### src/rtl/mms_tx_sched.sv
// MAC Merge transmit scheduler: arbitrates express, preemptable and verify/respond traffic
// with frame preemption and resume. Define MMS_TX_STATS_EN to build the preemption counter.
module mms_tx_sched #(
    parameter int IPG_OCT = 12,
    parameter int VR_LEN  = 60
) (
    input  logic        clk,
    input  logic        reset_n,
    input  logic        p_enable,
    input  logic        verified,
    input  logic        disable_verify,
    input  logic [1:0]  add_frag_size,
    input  logic        e_valid,
    input  logic        e_last,
    input  logic        p_valid,
    input  logic        p_last,
    input  logic        send_v,
    input  logic        send_r,
    output logic        e_ready,
    output logic        p_ready,
    output logic [1:0]  tx_src,
    output logic [2:0]  tx_smd,
    output logic        tx_start,
    output logic        tx_term,
    output logic [1:0]  frag_cnt,
    output logic        v_done,
    output logic        r_done,
    output logic [15:0] preempt_count
);

    localparam int WW = (IPG_OCT > 1) ? $clog2(IPG_OCT) : 1;

    localparam logic [1:0] SRC_IDLE = 2'd0;
    localparam logic [1:0] SRC_E    = 2'd1;
    localparam logic [1:0] SRC_P    = 2'd2;
    localparam logic [1:0] SRC_VR   = 2'd3;

    localparam logic [2:0] SMD_E = 3'd0;
    localparam logic [2:0] SMD_S = 3'd1;
    localparam logic [2:0] SMD_C = 3'd2;
    localparam logic [2:0] SMD_V = 3'd3;
    localparam logic [2:0] SMD_R = 3'd4;

    typedef enum logic [2:0] {S_IDLE, S_IPG, S_EXPRESS, S_PMAC, S_HOLD, S_VR} state_t;

    state_t        state;
    state_t        arb_state;
    logic          held;
    logic          start_pend;
    logic [10:0]   oct_cnt;
    logic [WW-1:0] wcnt;
    logic [7:0]    min_frag;
    logic [7:0]    min_frag_now;
    logic          preempt_ok;
    logic          preempt;
    logic          vr_octet;
    logic          wait_last;
    logic          launch;
    logic          arb_go;
    logic [1:0]    arb_src;
    logic [2:0]    arb_smd;

    assign preempt_ok   = p_enable && (verified || disable_verify);
    assign min_frag_now = {add_frag_size, 6'd0} + 8'd60;
    assign wait_last    = (wcnt == WW'(IPG_OCT - 1));

    always_comb begin
        arb_go    = 1'b1;
        arb_state = S_IDLE;
        arb_src   = SRC_IDLE;
        arb_smd   = SMD_E;
        if (e_valid) begin
            arb_state = S_EXPRESS;
            arb_src   = SRC_E;
            arb_smd   = SMD_E;
        end else if (held) begin
            arb_state = S_PMAC;
            arb_src   = SRC_P;
            arb_smd   = SMD_C;
        end else if (send_r) begin
            arb_state = S_VR;
            arb_src   = SRC_VR;
            arb_smd   = SMD_R;
        end else if (send_v) begin
            arb_state = S_VR;
            arb_src   = SRC_VR;
            arb_smd   = SMD_V;
        end else if (p_valid) begin
            arb_state = S_PMAC;
            arb_src   = SRC_P;
            arb_smd   = SMD_S;
        end else begin
            arb_go    = 1'b0;
        end
    end

    // A fragment may only be cut once it reaches min_frag and never on its final octet.
    assign preempt  = (state == S_PMAC) && e_valid && preempt_ok && !start_pend &&
                      (oct_cnt >= {3'd0, min_frag}) && !(p_valid && p_last);
    assign e_ready  = (state == S_EXPRESS) && e_valid;
    assign p_ready  = (state == S_PMAC) && p_valid && !preempt;
    assign vr_octet = (state == S_VR);
    assign tx_term  = preempt;
    assign tx_start = start_pend && (e_ready || p_ready || vr_octet);
    // Arbitration also runs in the last IPG cycle so back-to-back traffic sees exactly IPG_OCT idles.
    assign launch   = arb_go && ((state == S_IDLE) || ((state == S_IPG) && wait_last));

    always_ff @(posedge clk) begin
        if (!reset_n) begin
            state      <= S_IDLE;
            held       <= 1'b0;
            start_pend <= 1'b0;
            oct_cnt    <= '0;
            wcnt       <= '0;
            min_frag   <= 8'd60;
            tx_src     <= SRC_IDLE;
            tx_smd     <= SMD_E;
            frag_cnt   <= 2'd0;
            v_done     <= 1'b0;
            r_done     <= 1'b0;
        end else begin
            v_done <= 1'b0;
            r_done <= 1'b0;
            if (e_ready || p_ready || vr_octet) begin
                start_pend <= 1'b0;
                if (oct_cnt != 11'h7FF) oct_cnt <= oct_cnt + 11'd1;
            end
            case (state)
                S_IDLE: ;
                S_IPG: begin
                    if (wait_last) state <= S_IDLE;
                    else wcnt <= wcnt + WW'(1);
                end
                S_EXPRESS: begin
                    if (e_ready && e_last) begin
                        state  <= S_IPG;
                        wcnt   <= '0;
                        tx_src <= SRC_IDLE;
                    end
                end
                S_PMAC: begin
                    if (preempt) begin
                        held   <= 1'b1;
                        state  <= S_HOLD;
                        wcnt   <= '0;
                        tx_src <= SRC_IDLE;
                    end else if (p_ready && p_last) begin
                        held   <= 1'b0;
                        state  <= S_IPG;
                        wcnt   <= '0;
                        tx_src <= SRC_IDLE;
                    end
                end
                S_HOLD: begin
                    if (wait_last) begin
                        state      <= S_EXPRESS;
                        tx_src     <= SRC_E;
                        tx_smd     <= SMD_E;
                        start_pend <= 1'b1;
                        oct_cnt    <= '0;
                    end else begin
                        wcnt <= wcnt + WW'(1);
                    end
                end
                S_VR: begin
                    if (oct_cnt == 11'(VR_LEN - 1)) begin
                        v_done <= (tx_smd == SMD_V);
                        r_done <= (tx_smd == SMD_R);
                        state  <= S_IPG;
                        wcnt   <= '0;
                        tx_src <= SRC_IDLE;
                    end
                end
                default: state <= S_IDLE;
            endcase
            if (launch) begin
                state      <= arb_state;
                tx_src     <= arb_src;
                tx_smd     <= arb_smd;
                start_pend <= 1'b1;
                oct_cnt    <= '0;
                if (arb_smd == SMD_S) begin
                    frag_cnt <= 2'd0;
                    min_frag <= min_frag_now;
                end else if (arb_smd == SMD_C) begin
                    frag_cnt <= frag_cnt + 2'd1;
                end
            end
        end
    end

`ifdef MMS_TX_STATS_EN
    logic [15:0] pcnt;

    always_ff @(posedge clk) begin
        if (!reset_n) pcnt <= '0;
        else if (preempt && (pcnt != 16'hFFFF)) pcnt <= pcnt + 16'd1;
    end

    assign preempt_count = pcnt;
`else
    assign preempt_count = 16'd0;
`endif

endmodule

### config.mk
export PLATFORM = asap7
export DESIGN_NAME = mms_tx_sched
export DESIGN_NICKNAME = d
export VERILOG_FILES = /design/src/rtl/mms_tx_sched.sv
export SDC_FILE = /design/constraint.sdc
export NUM_CORES = 1
export LEC_CHECK = 0
export ABC_AREA = 1
export BUFFER_PORTS_ARGS = -buffer_cell BUFx2_ASAP7_75t_R
export CORE_MARGIN = 1.5
export CORE_UTILIZATION = 50
export CORNER = BC
export CTS_CLUSTER_SIZE = 10
export DETAILED_ROUTE_END_ITERATION = 16
export GPL_ROUTABILITY_DRIVEN = 0
export GPL_TIMING_DRIVEN = 0
export PLACE_DENSITY = 0.85
export REMOVE_ABC_BUFFERS = 1
export SETUP_SLACK_MARGIN = 30.0
export SLEW_MARGIN = 25
export SYNTH_ARGS = -nofsm -noshare
export SYNTH_HDL_FRONTEND = slang
export SYNTH_SLANG_ARGS = --single-unit
### constraint.sdc
# times in ps, capacitances in fF
create_clock -name clk -period 210 [get_ports clk]
set_input_delay 21 -clock clk [delete_from_list [all_inputs] [get_ports clk]]
set_output_delay 21 -clock clk [all_outputs]
set_load 1 [all_outputs]
* Word-level counts from Yosys, hierarchy flattened *
Index checks and enable logic that the tools add are counted.
Widths: inputs -> output; s select.

cells by class
  $add $sub $neg = 4
  order comparisons = 1
  equal/unequal tests = 22
  mux-type cells = 55
  bitwise operators = 1
  reduce and logical (&&, ||, !) cells = 39

operators by type and width
  operator               number
  $mux 3                 16
  $mux 11                4
  $mux 2                 15
  $mux 4                 5
  $pmux 3 s6             1
  $pmux 4 s4             1
  $logic_and 1x1->1      15
  $eq 3x2->1 const B     4
  $mux 1                 12
  $add 11x1->11 const B  1
  $eq 11x6->1 const B    1
  $ge 11x8->1            1
  $ne 11x11->1 const B   1
  $reduce_and 5->1       2
  $eq 3x3->1 const B     3
  $add 8x6->8 const B    1
  $pmux 2 s4             1
  $reduce_and 2->1       4
  $reduce_bool 2->1      4
  $eq 3x1->1 const B     2
  $ne 3x2->1 const B     2
  $ne 3x3->1 const B     2
  $reduce_and 6->1       1
  $reduce_bool 5->1      1
  other kinds (14)       22

word-level totals
  register bits = 37
  input port bits = 13
  word-level logic and storage cells = 133

* Depth between registers and ports, before layout *
Gate-level depths: netlist (run 1).

  depth after elaboration = 14
  mapped depth = 11

* Worst setup path after synthesis (run 1) *
Ideal clock, no wire load.

  path type = register to register
  start point = reg oct_cnt[6]
  end point = reg oct_cnt[6]
  arrival = 189.0 ps
  slack = 5.6 ps
  cell stages (with the launch flop) = 11
  buffers on the path = 1
  path through = DFFHQNx1 -> INVx1 -> AOI22x1 -> NAND2x1 -> AOI21x1 -> NOR2x2 -> OAI21x1 -> BUFx6f -> INVx8 -> AO21x2 -> NOR2x2

between the ends
  word-level cells in the longest chain between the ends = 10

ends and longest elaborated chain
  item                                line  RTL
  from (decl)                         50    logic [10:0] oct_cnt;
  from (signal assigned)              126   if (oct_cnt != 11'h7FF) oct_cnt <= oct_cnt + 11'd1;
  $ge 11x8->1 (*)                     99    (oct_cnt >= {3'd0, min_frag}) && !(p_valid && p_last);
  $logic_and 1x1->1 (*)               98    assign preempt = (state == S_PMAC) && e_valid && preempt_ok && !start_pend &&
  $logic_and 1x1->1 (*)               99
  named net tx_term                   24    output logic tx_term,
  $logic_not 1->1 (*)                 101   assign p_ready = (state == S_PMAC) && p_valid && !preempt;
  $logic_and 1x1->1 (*)               101
  $logic_or 1x1->1 (*) (2 in series)  124   if (e_ready || p_ready || vr_octet) begin
  $mux 11 (*)                         124
  $mux 11                             155   if (wait_last) begin
  $mux 11 (*)                         128   case (state)

Mark *: on every way through the listed nets, which the timed path passes. The rest lies on a longest branch.
A chain may end at the register's enable or synchronous reset.

* Worst setup path after layout (run 1) *
  start point = reg min_frag[7]
  end point = out tx_start

between the ends
  word-level cells in the longest chain between the ends = 8

ends and longest elaborated chain
  item                            line  RTL
  from (decl)                     52    logic [7:0] min_frag;
  from (signal assigned)          184   min_frag <= min_frag_now;
  $ge 11x8->1                     99
  $logic_and 1x1->1               98
  $logic_and 1x1->1               99
  $logic_not 1->1                 101
  $logic_and 1x1->1               101
  $logic_or 1x1->1 (2 in series)  104   assign tx_start = start_pend && (e_ready || p_ready || vr_octet);
  $logic_and 1x1->1               104
  to (decl)                       23    output logic tx_start,

No other way between the ends.

==> results of run 1 <==
[metrics by stage]
step	hold slack (ps)	util [%]	cells	cell area, um^2
after floorplan	21.23	-	297	33.42
after global placement	37.06	55.27	382	36.99
after detailed placement	38.60	55.27	382	36.99
after CTS	4.824	64.07	436	42.88
after global routing	5.825	65.86	447	44.08
final	7.068	65.86	447	44.08
[where the power goes]
| group | switching [uW] | total [uW] | internal [uW] |
|---|---|---|---|
| Combinational | 490 | 861 | 371 |
| Clock | 84.9 | 163 | 78.1 |
| Sequential | 23.7 | 306 | 282 |
| Total | 599 | 1330 | 731 |
[area by class of cell]
type	count	share of cell area, %
timing repair buffer	82	16.80
sequential	31	20.61
tap	60	3.970
clock buffer	7	1.621
clock inverter	1	0.1654
inverter	59	6.649
tie	16	1.588
multi-input combinational	191	48.59
[layer usage]
metal | wire, um | vias up | global-route usage, %
M1 | - | 1104 | -
M2 | 293 | 1446 | 16.95
M3 | 386 | 181 | 15.00
M4 | 83 | 38 | 2.922
M5 | 24 | 0 | 1.793
M6 | 0 | 0 | 0
M7 | 0 | - | 0
[how the worst max path moves through the flow]
stage                                        start  slack, ps               endpoint
after floorplan              oct_cnt[7]$_SDFF_PP0_        -33  oct_cnt[6]$_SDFF_PP0_
after global placement       oct_cnt[7]$_SDFF_PP0_        -53  oct_cnt[6]$_SDFF_PP0_
after detailed placement     oct_cnt[7]$_SDFF_PP0_        -53  oct_cnt[7]$_SDFF_PP0_
after CTS                    oct_cnt[7]$_SDFF_PP0_         -4               tx_start
after global routing         oct_cnt[4]$_SDFF_PP0_        -10               tx_start
final                     min_frag[7]$_SDFFE_PN0P_         -5               tx_start
[sequential cells by signal, indices dropped and copies added, names as in the netlist, 2 cells and up]
signal and count:
tx_src 2, frag_cnt 2, state 3, min_frag 2, oct_cnt 11, tx_smd 3, wcnt 4
[timing repair]
action                                  in CTS  in global routing
gates resized for setup                     20                  7
endpoints found under the setup margin      31                 30
gates cloned                                 1                  0
setup buffers                               45                 11
pin swaps                                   52                 18
[critical path: cells and delay by family, from the launching register on]
kind	cells	cell delay, ps
simple gates	3	37
flops	1	45
buf+inv	3	32
compound gates	3	40
[kinds of logic after synthesis]
family	after synthesis
XOR/XNOR	4
flip-flops	31
AND/OR/NAND/NOR	107
AO/OA/AOI/OAI	80
other	1
buffers and inverters	80
[layout by cell type, fill, tap and decap left out, types with 2 or more instances in the layout]
cell type,Yosys,layout
BUFx3,0,48
INVx1,50,45
AOI21x1,29,29
BUFx2,19,29
DFFHQNx1,31,28
NAND2x1,29,24
NOR2x1,24,23
OAI21x1,21,21
TIELOx1,1,16
NAND2x2,6,11
AO21x1,11,11
INVx2,6,10
AND2x2,10,10
NOR2x2,9,10
BUFx6f,2,10
AND3x1,8,6
OA21x2,6,6
NAND3x1,5,5
AO21x2,4,4
INVx3,1,3
XOR2x2,3,3
AND4x1,3,3
DFFHQNx2,0,3
AND3x4,0,2
AOI22x1,2,2
OR3x1,2,2
OA211x2,2,2
AO22x2,2,2
AND5x1,2,2
==> qor.txt, run 1 <==
outcome -> complete, but fails checks
failing checks -> negative setup slack
RR Startpoint -> min_frag[7]$_SDFFE_PN0P_
RR Endpoint -> oct_cnt[7]$_SDFF_PP0_
worst clock skew -> 3.602 ps
Register Area -> 9.083 um^2
unrepaired setup endpoints after global routing -> true
pwr/cell area -> 30170 nW/um^2
first-pass GRT wire length -> 1235 um
Lkg Pwr -> 0.03133 uW
critical-path cell list -> INVx2 -> NOR2x2 -> AOI21x1 -> INVx2 -> AOI21x1 -> NOR2x2 -> OAI21x1 -> AND2x2 -> BUFx3
insertion delay to the later sink of the worst-skew pair -> 39 ps
Distinct cells, synth -> 41
remaining global-route overflow -> 0
die area -> 127.7 um^2
P&R area growth vs syn -> 27.98%
CTS Sinks -> 31
1st-iter DRT viols -> 50
critical path peak fanout -> 3
VDD IR max -> 0.006757 V
top-level I/O count -> 42
via count -> 2769
Clock H-tree levels -> 2
WP data required -> 189 ps
die span in x -> 11.30 um
post-DP HPWL -> 497.4 um
Commonest cells post-synth -> INVx1, DFFHQNx1, AOI21x1, NAND2x1, NOR2x1
setup TNS -> -8.718 ps
Rel. slew slack -> 65.20%
Startpoint Class -> register
# rows -> 30
register bit total from synthesis -> 31
hold path cells -> 2
R2R Setup Slk -> 1 ps
chip height -> 11.30 um
number of port buffers -> 25
core box area -> 66.92 um^2
Final Slew Violations -> 0
Root Driver -> BUFx2
combinational family with the most area after synthesis -> simple AND/OR/NAND/NOR gates
worst hold endpoint -> held$_SDFFE_PN0P_
compound-cell area share of the yosys netlist -> 26.29%
clock buffer depth -> 2
cts hold-fix bufs -> 0
Final Worst Setup Slack -> -4.938 ps
asr flop ratio synth -> 0%
Detail Route Antenna Nets -> 0
dominant cell type by area after synthesis -> DFFHQNx1
Reg clk slew, reported paths -> 25 ps
Avg WL per Cell -> 1.761 um
total track usage -> 7.550%
Tmin final -> 214.9 ps
total CTS buffers -> 5
filler instances -> 297
critical path class -> register to output pin
Hold WC Path Type -> input pin to register
Data arrival, critical path -> 194 ps
simple-gate share of the synthesized area -> 32.35%
Inserted Diodes -> 0
most numerous cell in the Yosys netlist -> INVx1
sequential share of the synthesized area -> 26.25%
drc violations -> 0
reg2reg path depth -> 12
Max Cap Viol -> 0
initial core utilization -> 51.46%
final setup vio count -> 2
Multi-input gate area -> 21.42 um^2
hold_sp -> reset_n
XOR/XNOR share of the synthesized area -> 1.863%
first-pass iteration count of the detailed router -> 4
synth warn -> 1
CTS tree -> done
final-report hold violation count -> 0
main area contributors after synthesis -> DFFHQNx1, AOI21x1, NAND2x1
top-area cell type share of the netlist area -> 26.25%
number of global-route vias before repair -> 2610
largest net degree at the start of global routing -> 13
Top FF cell, synth -> DFFHQNx1
share of cells above drive strength 1 -> 42.38%
pre-CTS setup slack -> -53.14 ps
Syn Inst Count -> 303
Adder-Cell Fraction of Synth Area -> 0%
Total Routed Length -> 787 um
worst slew pin tran -> 111.3 ps
Via density -> 6.195
net count reported at finish -> 399
total design power -> 1330 uW
max incr delay on CP -> 45 ps
Final Cycle Share -> 102.4%
Crit. End Element -> output pin
FMAX -> 4653 MHz
Syn Area/Cell -> 0.1137 um^2
Post-Syn Area -> 34.44 um^2
Slowest-stage cell, CP -> DFFHQNx1
Power figures use the tool's default switching activity.
==> run 2, diff against run 1 <==
CORE_UTILIZATION = 30   (was 50)
PLACE_DENSITY = 0.61   (was 0.85)
==> run 2 against run 1 <==
  * Largest cell class unchanged
  * Setup slack better by 0.37 ps
  * Combinational power increased by 8.5%
  * The flow still finishes with violations (negative setup slack)
  * Critical endpoint unchanged
  * Non-clock buffer count down 7
  * Die area rose by 47%
  * Design area is 3.7% higher
  * Cell count up 2.5%
  * Sequential share of layout area shrank 0.74 points
  * Clock power up 12%
==> qor.txt, run 2 (synthesis results as in run 1) <==
unrepaired setup endpoints after global routing -> true
Final Worst Setup Slack -> -4.567 ps
# rows -> 39
CTS Sinks -> 31
via count -> 2689
remaining global-route overflow -> 0
Setup crit start -> oct_cnt[4]$_SDFF_PP0_
critical path peak fanout -> 3
Tmin final -> 214.6 ps
first-pass iteration count of the detailed router -> 2
Top reg by flops -> oct_cnt
Final Slew Violations -> 0
FMAX -> 4661 MHz
total design power -> 1424 uW
Startpoint Class -> register
CTS tree -> done
core box area -> 112.6 um^2
number of global-route vias before repair -> 2490
cts hold-fix bufs -> 0
dpl cell area -> 37.51 um^2
pre-CTS setup slack -> -57.22 ps
total track usage -> 4.681%
final-report hold violation count -> 0
drc violations -> 0
Reg clk slew, reported paths -> 16 ps
R2R Setup Slk -> 4 ps
Lkg Pwr -> 0.03252 uW
1st-iter DRT viols -> 42
design area -> 45.72 um^2
Via density -> 5.871
net count reported at finish -> 392
hold_sp -> reset_n
worst slew pin tran -> 110.9 ps
biggest registers after layout -> oct_cnt x11, wcnt x4
Rel. slew slack -> 65.35%
commonest non-fill, non-tap cell in the layout -> INVx1
outcome -> complete, but fails checks
final setup vio count -> 2
largest net degree at the start of global routing -> 13
pwr/cell area -> 31150 nW/um^2
worst clock skew -> 3.170 ps
initial core utilization -> 30.59%
total CTS buffers -> 5
number of port buffers -> 25
Avg WL per Cell -> 1.605 um
Crit. End Element -> output pin
Detail Route Antenna Nets -> 0
P&R area growth vs syn -> 32.77%
failing checks -> negative setup slack
Clock H-tree levels -> 2
fin util -> 40.61%
first-pass GRT wire length -> 1175 um
Data arrival, critical path -> 194 ps
die area -> 188.1 um^2
WP data required -> 189 ps
top-level I/O count -> 42
share of cells above drive strength 1 -> 44.21%
Root Driver -> BUFx4
max reg flops -> 11
insertion delay to the later sink of the worst-skew pair -> 42 ps
Final Cycle Share -> 102.2%
VDD IR max -> 0.007336 V
Hold WC Path Type -> input pin to register
Inserted Diodes -> 0
post-DP HPWL -> 536.5 um
clock buffer depth -> 2
Max Cap Viol -> 0
most frequent cells in the layout -> INVx1, BUFx3, AOI21x1
setup TNS -> -7.764 ps
die span in x -> 13.71 um
Total Routed Length -> 735 um
RR Startpoint -> oct_cnt[4]$_SDFF_PP0_
critical path class -> register to output pin
chip height -> 13.71 um
## run 2: path summary, 6_finish.rpt
kind,cells after the start,to
setup / recovery,8,tx_start
hold / removal,2,tx_smd[1]$_SDFFE_PN0P_
setup reg to reg,11,oct_cnt[10]$_SDFF_PP0_
hold reg to reg,1,v_done$_SDFF_PN0_
## run 2: power by group
group,switching [uW],total (uW),internal [uW]
registers,24.1,307,283
clock network,82.1,183,101
logic,529,934,405
## run 2: repair_timing
action,4_1_cts,5_1_grt
pin swaps,35,34
gates cloned,1,0
endpoints found under the setup margin,31,32
setup buffers,34,15
resized for setup,26,22
## run 2: through the flow
step | std cells | hold slack, ps
floorplan | 297 | 21.23
global placement | 400 | 36.97
detailed placement | 400 | 37.16
CTS | 443 | 4.767
global route | 458 | 5.742
finish | 458 | 7.449
## run 2: layer usage
metal,global-route usage [%],wire length [um],vias to the layer above
M7,0,0,-
M6,0,0,0
M4,1.443,59,24
M1,-,-,1085
M2,10.98,314,1444
M5,1.524,23,0
M3,8.856,337,136
## run 2: area by class of cell
class	instances	area (um^2)
tap	78	2.274
tie	16	0.6998
timing repair buffer	75	7.246
clock buffer	8	0.8894
inverter	59	2.931
sequential	31	9.083
multi-input combinational	191	22.60
fill	516	66.86
## run 2: worst max-delay path, stage by stage, from the launching register on
cell and delay (ps):
DFFHQNx1 45, NOR2x1 15, NAND2x1 15, NAND2x1 9, AOI21x1 15, NOR2x2 12
OAI21x1 12, AND2x2 16, BUFx3 12
==> run 3, diff against run 2 <==
SKIP_CTS_REPAIR_TIMING = 1   (was default)
clock period = 260 ps   (was 210 ps; I/O delays follow)
==> run 3 against run 2 <==
  * The flow now finishes without violations
  * Cell count fell by 7.6%
  * Clock skew fell by 0.16 ps
  * Total power fell by 36%
  * First-iteration DRC count rose by 7.1%
  * Die area did not move
  * Hold slack improved by 4.5 ps
  * Global-route usage fell by 0.43 points
  * Routed wire length fell by 9.3%
  * Setup slack improved by 25 ps
  * Register-to-register slack improved by 39 ps
  * Combinational power fell by 44%
  * Sequential share of layout area rose by 2.9 points
  * Largest cell class unchanged
==> qor.txt, run 3 (synthesis results as in run 1) <==
outcome -> complete, no violations
die area -> 188.1 um^2
CTS Sinks -> 31
1st-iter DRT viols -> 45
final-report hold violation count -> 0
most frequent cells in the layout -> INVx1, AOI21x1, DFFHQNx1
final setup vio count -> 0
top-level I/O count -> 42
Via density -> 5.901
drc violations -> 0
Clock H-tree levels -> 2
core box area -> 112.6 um^2
initial core utilization -> 30.59%
Final Slew Violations -> 0
Reg clk slew, reported paths -> 16 ps
Sequential Power Share -> 27.4%
pwr/cell area -> 23050 nW/um^2
Register Area -> 9.069 um^2
max reg flops -> 11
Total Routed Length -> 667 um
commonest non-fill, non-tap cell in the layout -> INVx1
die span in x -> 13.71 um
number of global-route vias before repair -> 2233
Placed Cells -> 400
P&R area growth vs syn -> 15.66%
VDD IR max -> 0.004889 V
critical path peak fanout -> 4
first-pass iteration count of the detailed router -> 2
Top reg by flops -> oct_cnt
Final Worst Setup Slack -> 20.48 ps
# rows -> 39
Final Cycle Share -> 92.12%
Inserted Diodes -> 0
biggest registers after layout -> oct_cnt x11, wcnt x4
number of port buffers -> 25
via count -> 2496
Detail Route Antenna Nets -> 0
Multi-input gate area -> 20.89 um^2
total track usage -> 4.248%
switch share -> 46.78%
pre-CTS setup slack -> -7.221 ps
Tmin final -> 239.5 ps
largest net degree at the start of global routing -> 13
setup TNS -> 0 ps
hold_ws -> 11.93 ps
worst slew pin tran -> 110.1 ps
total CTS buffers -> 5
NetSw -> 429.6 uW
share of cells above drive strength 1 -> 31.88%
filler instances -> 542
Gate power share -> 56.6%
Int Pwr -> 488.6 uW
CTS tree -> done
insertion delay to the later sink of the worst-skew pair -> 41 ps
unrepaired setup endpoints after global routing -> true
first-pass GRT wire length -> 1064 um
FMAX -> 4175 MHz
Crit. End Element -> output pin
post-DP HPWL -> 536.5 um
chip height -> 13.71 um
Max Cap Viol -> 0
Hold WC Path Type -> input pin to register
worst clock skew -> 3.011 ps
total design power -> 918.2 uW
remaining global-route overflow -> 0
Startpoint Class -> register
clock buffer depth -> 2
Finished Layout Cells -> 423
clock network power share -> 16.0%
net count reported at finish -> 357
Data arrival, critical path -> 214 ps
Root Driver -> BUFx4
Avg WL per Cell -> 1.577 um
WP data required -> 234 ps
critical path class -> register to output pin
Rel. slew slack -> 65.58%
Lkg Pwr -> 0.02518 uW
[run 3: final timing paths]
| check | start | endpoint | slack [ps] | depth (start not counted) |
|---|---|---|---|---|
| setup / recovery | oct_cnt[2]$_SDFF_PP0_ | tx_start | 20 | 8 |
| hold / removal | reset_n | tx_smd[2]$_SDFFE_PN0P_ | 12 | 2 |
| setup reg to reg | state[1]$_SDFFE_PN0P_ | tx_smd[1]$_SDFFE_PN0P_ | 43 | 7 |
| hold reg to reg | tx_smd[2]$_SDFFE_PN0P_ | v_done$_SDFF_PN0_ | 37 | 1 |
[run 3: metrics by stage]
step	utilization, %	instance area, um^2
floorplan	-	33.42
global placement	33.32	37.51
detailed placement	33.32	37.51
CTS	34.11	38.40
global route	35.38	39.83
finish	35.38	39.83
[run 3: area by class of cell]
| cell class | count | share of cell area (%) |
|---|---|---|
| Inverter | 59 | 7.174 |
| Tie cell | 16 | 1.757 |
| Clock buffer | 8 | 2.233 |
| Timing Repair Buffer | 40 | 7.906 |
| Multi-Input combinational cell | 191 | 52.45 |
| Tap cell | 78 | 5.710 |
| Sequential cell | 31 | 22.77 |
[run 3: power groups by stage]
stage	sequential (uW)	clock, uW	combinational, uW
2_1_floorplan	257	0	447
3_3_place_gp	259	0	502
3_5_place_dp	259	0	504
4_1_cts	252	149	505
5_1_grt	254	154	545
6_report	252	147	520
[run 3: worst max-delay path, cell delays in order (launching register included)]
cell and delay [ps]:
DFFHQNx1 47, NOR2x1 19, NAND2x1 18, NAND2x1 9
AOI21x1 15, NOR2x2 15, OAI21x1 18, AND2x2 17
BUFx2 13
[run 3: metal layers]
metal	vias up	wire [um]	track usage [%]
M3	113	285	7.346
M5	0	24	1.566
M4	22	52	1.443
M1	1020	-	-
M6	0	0	0
M2	1341	304	10.50
M7	-	0	0
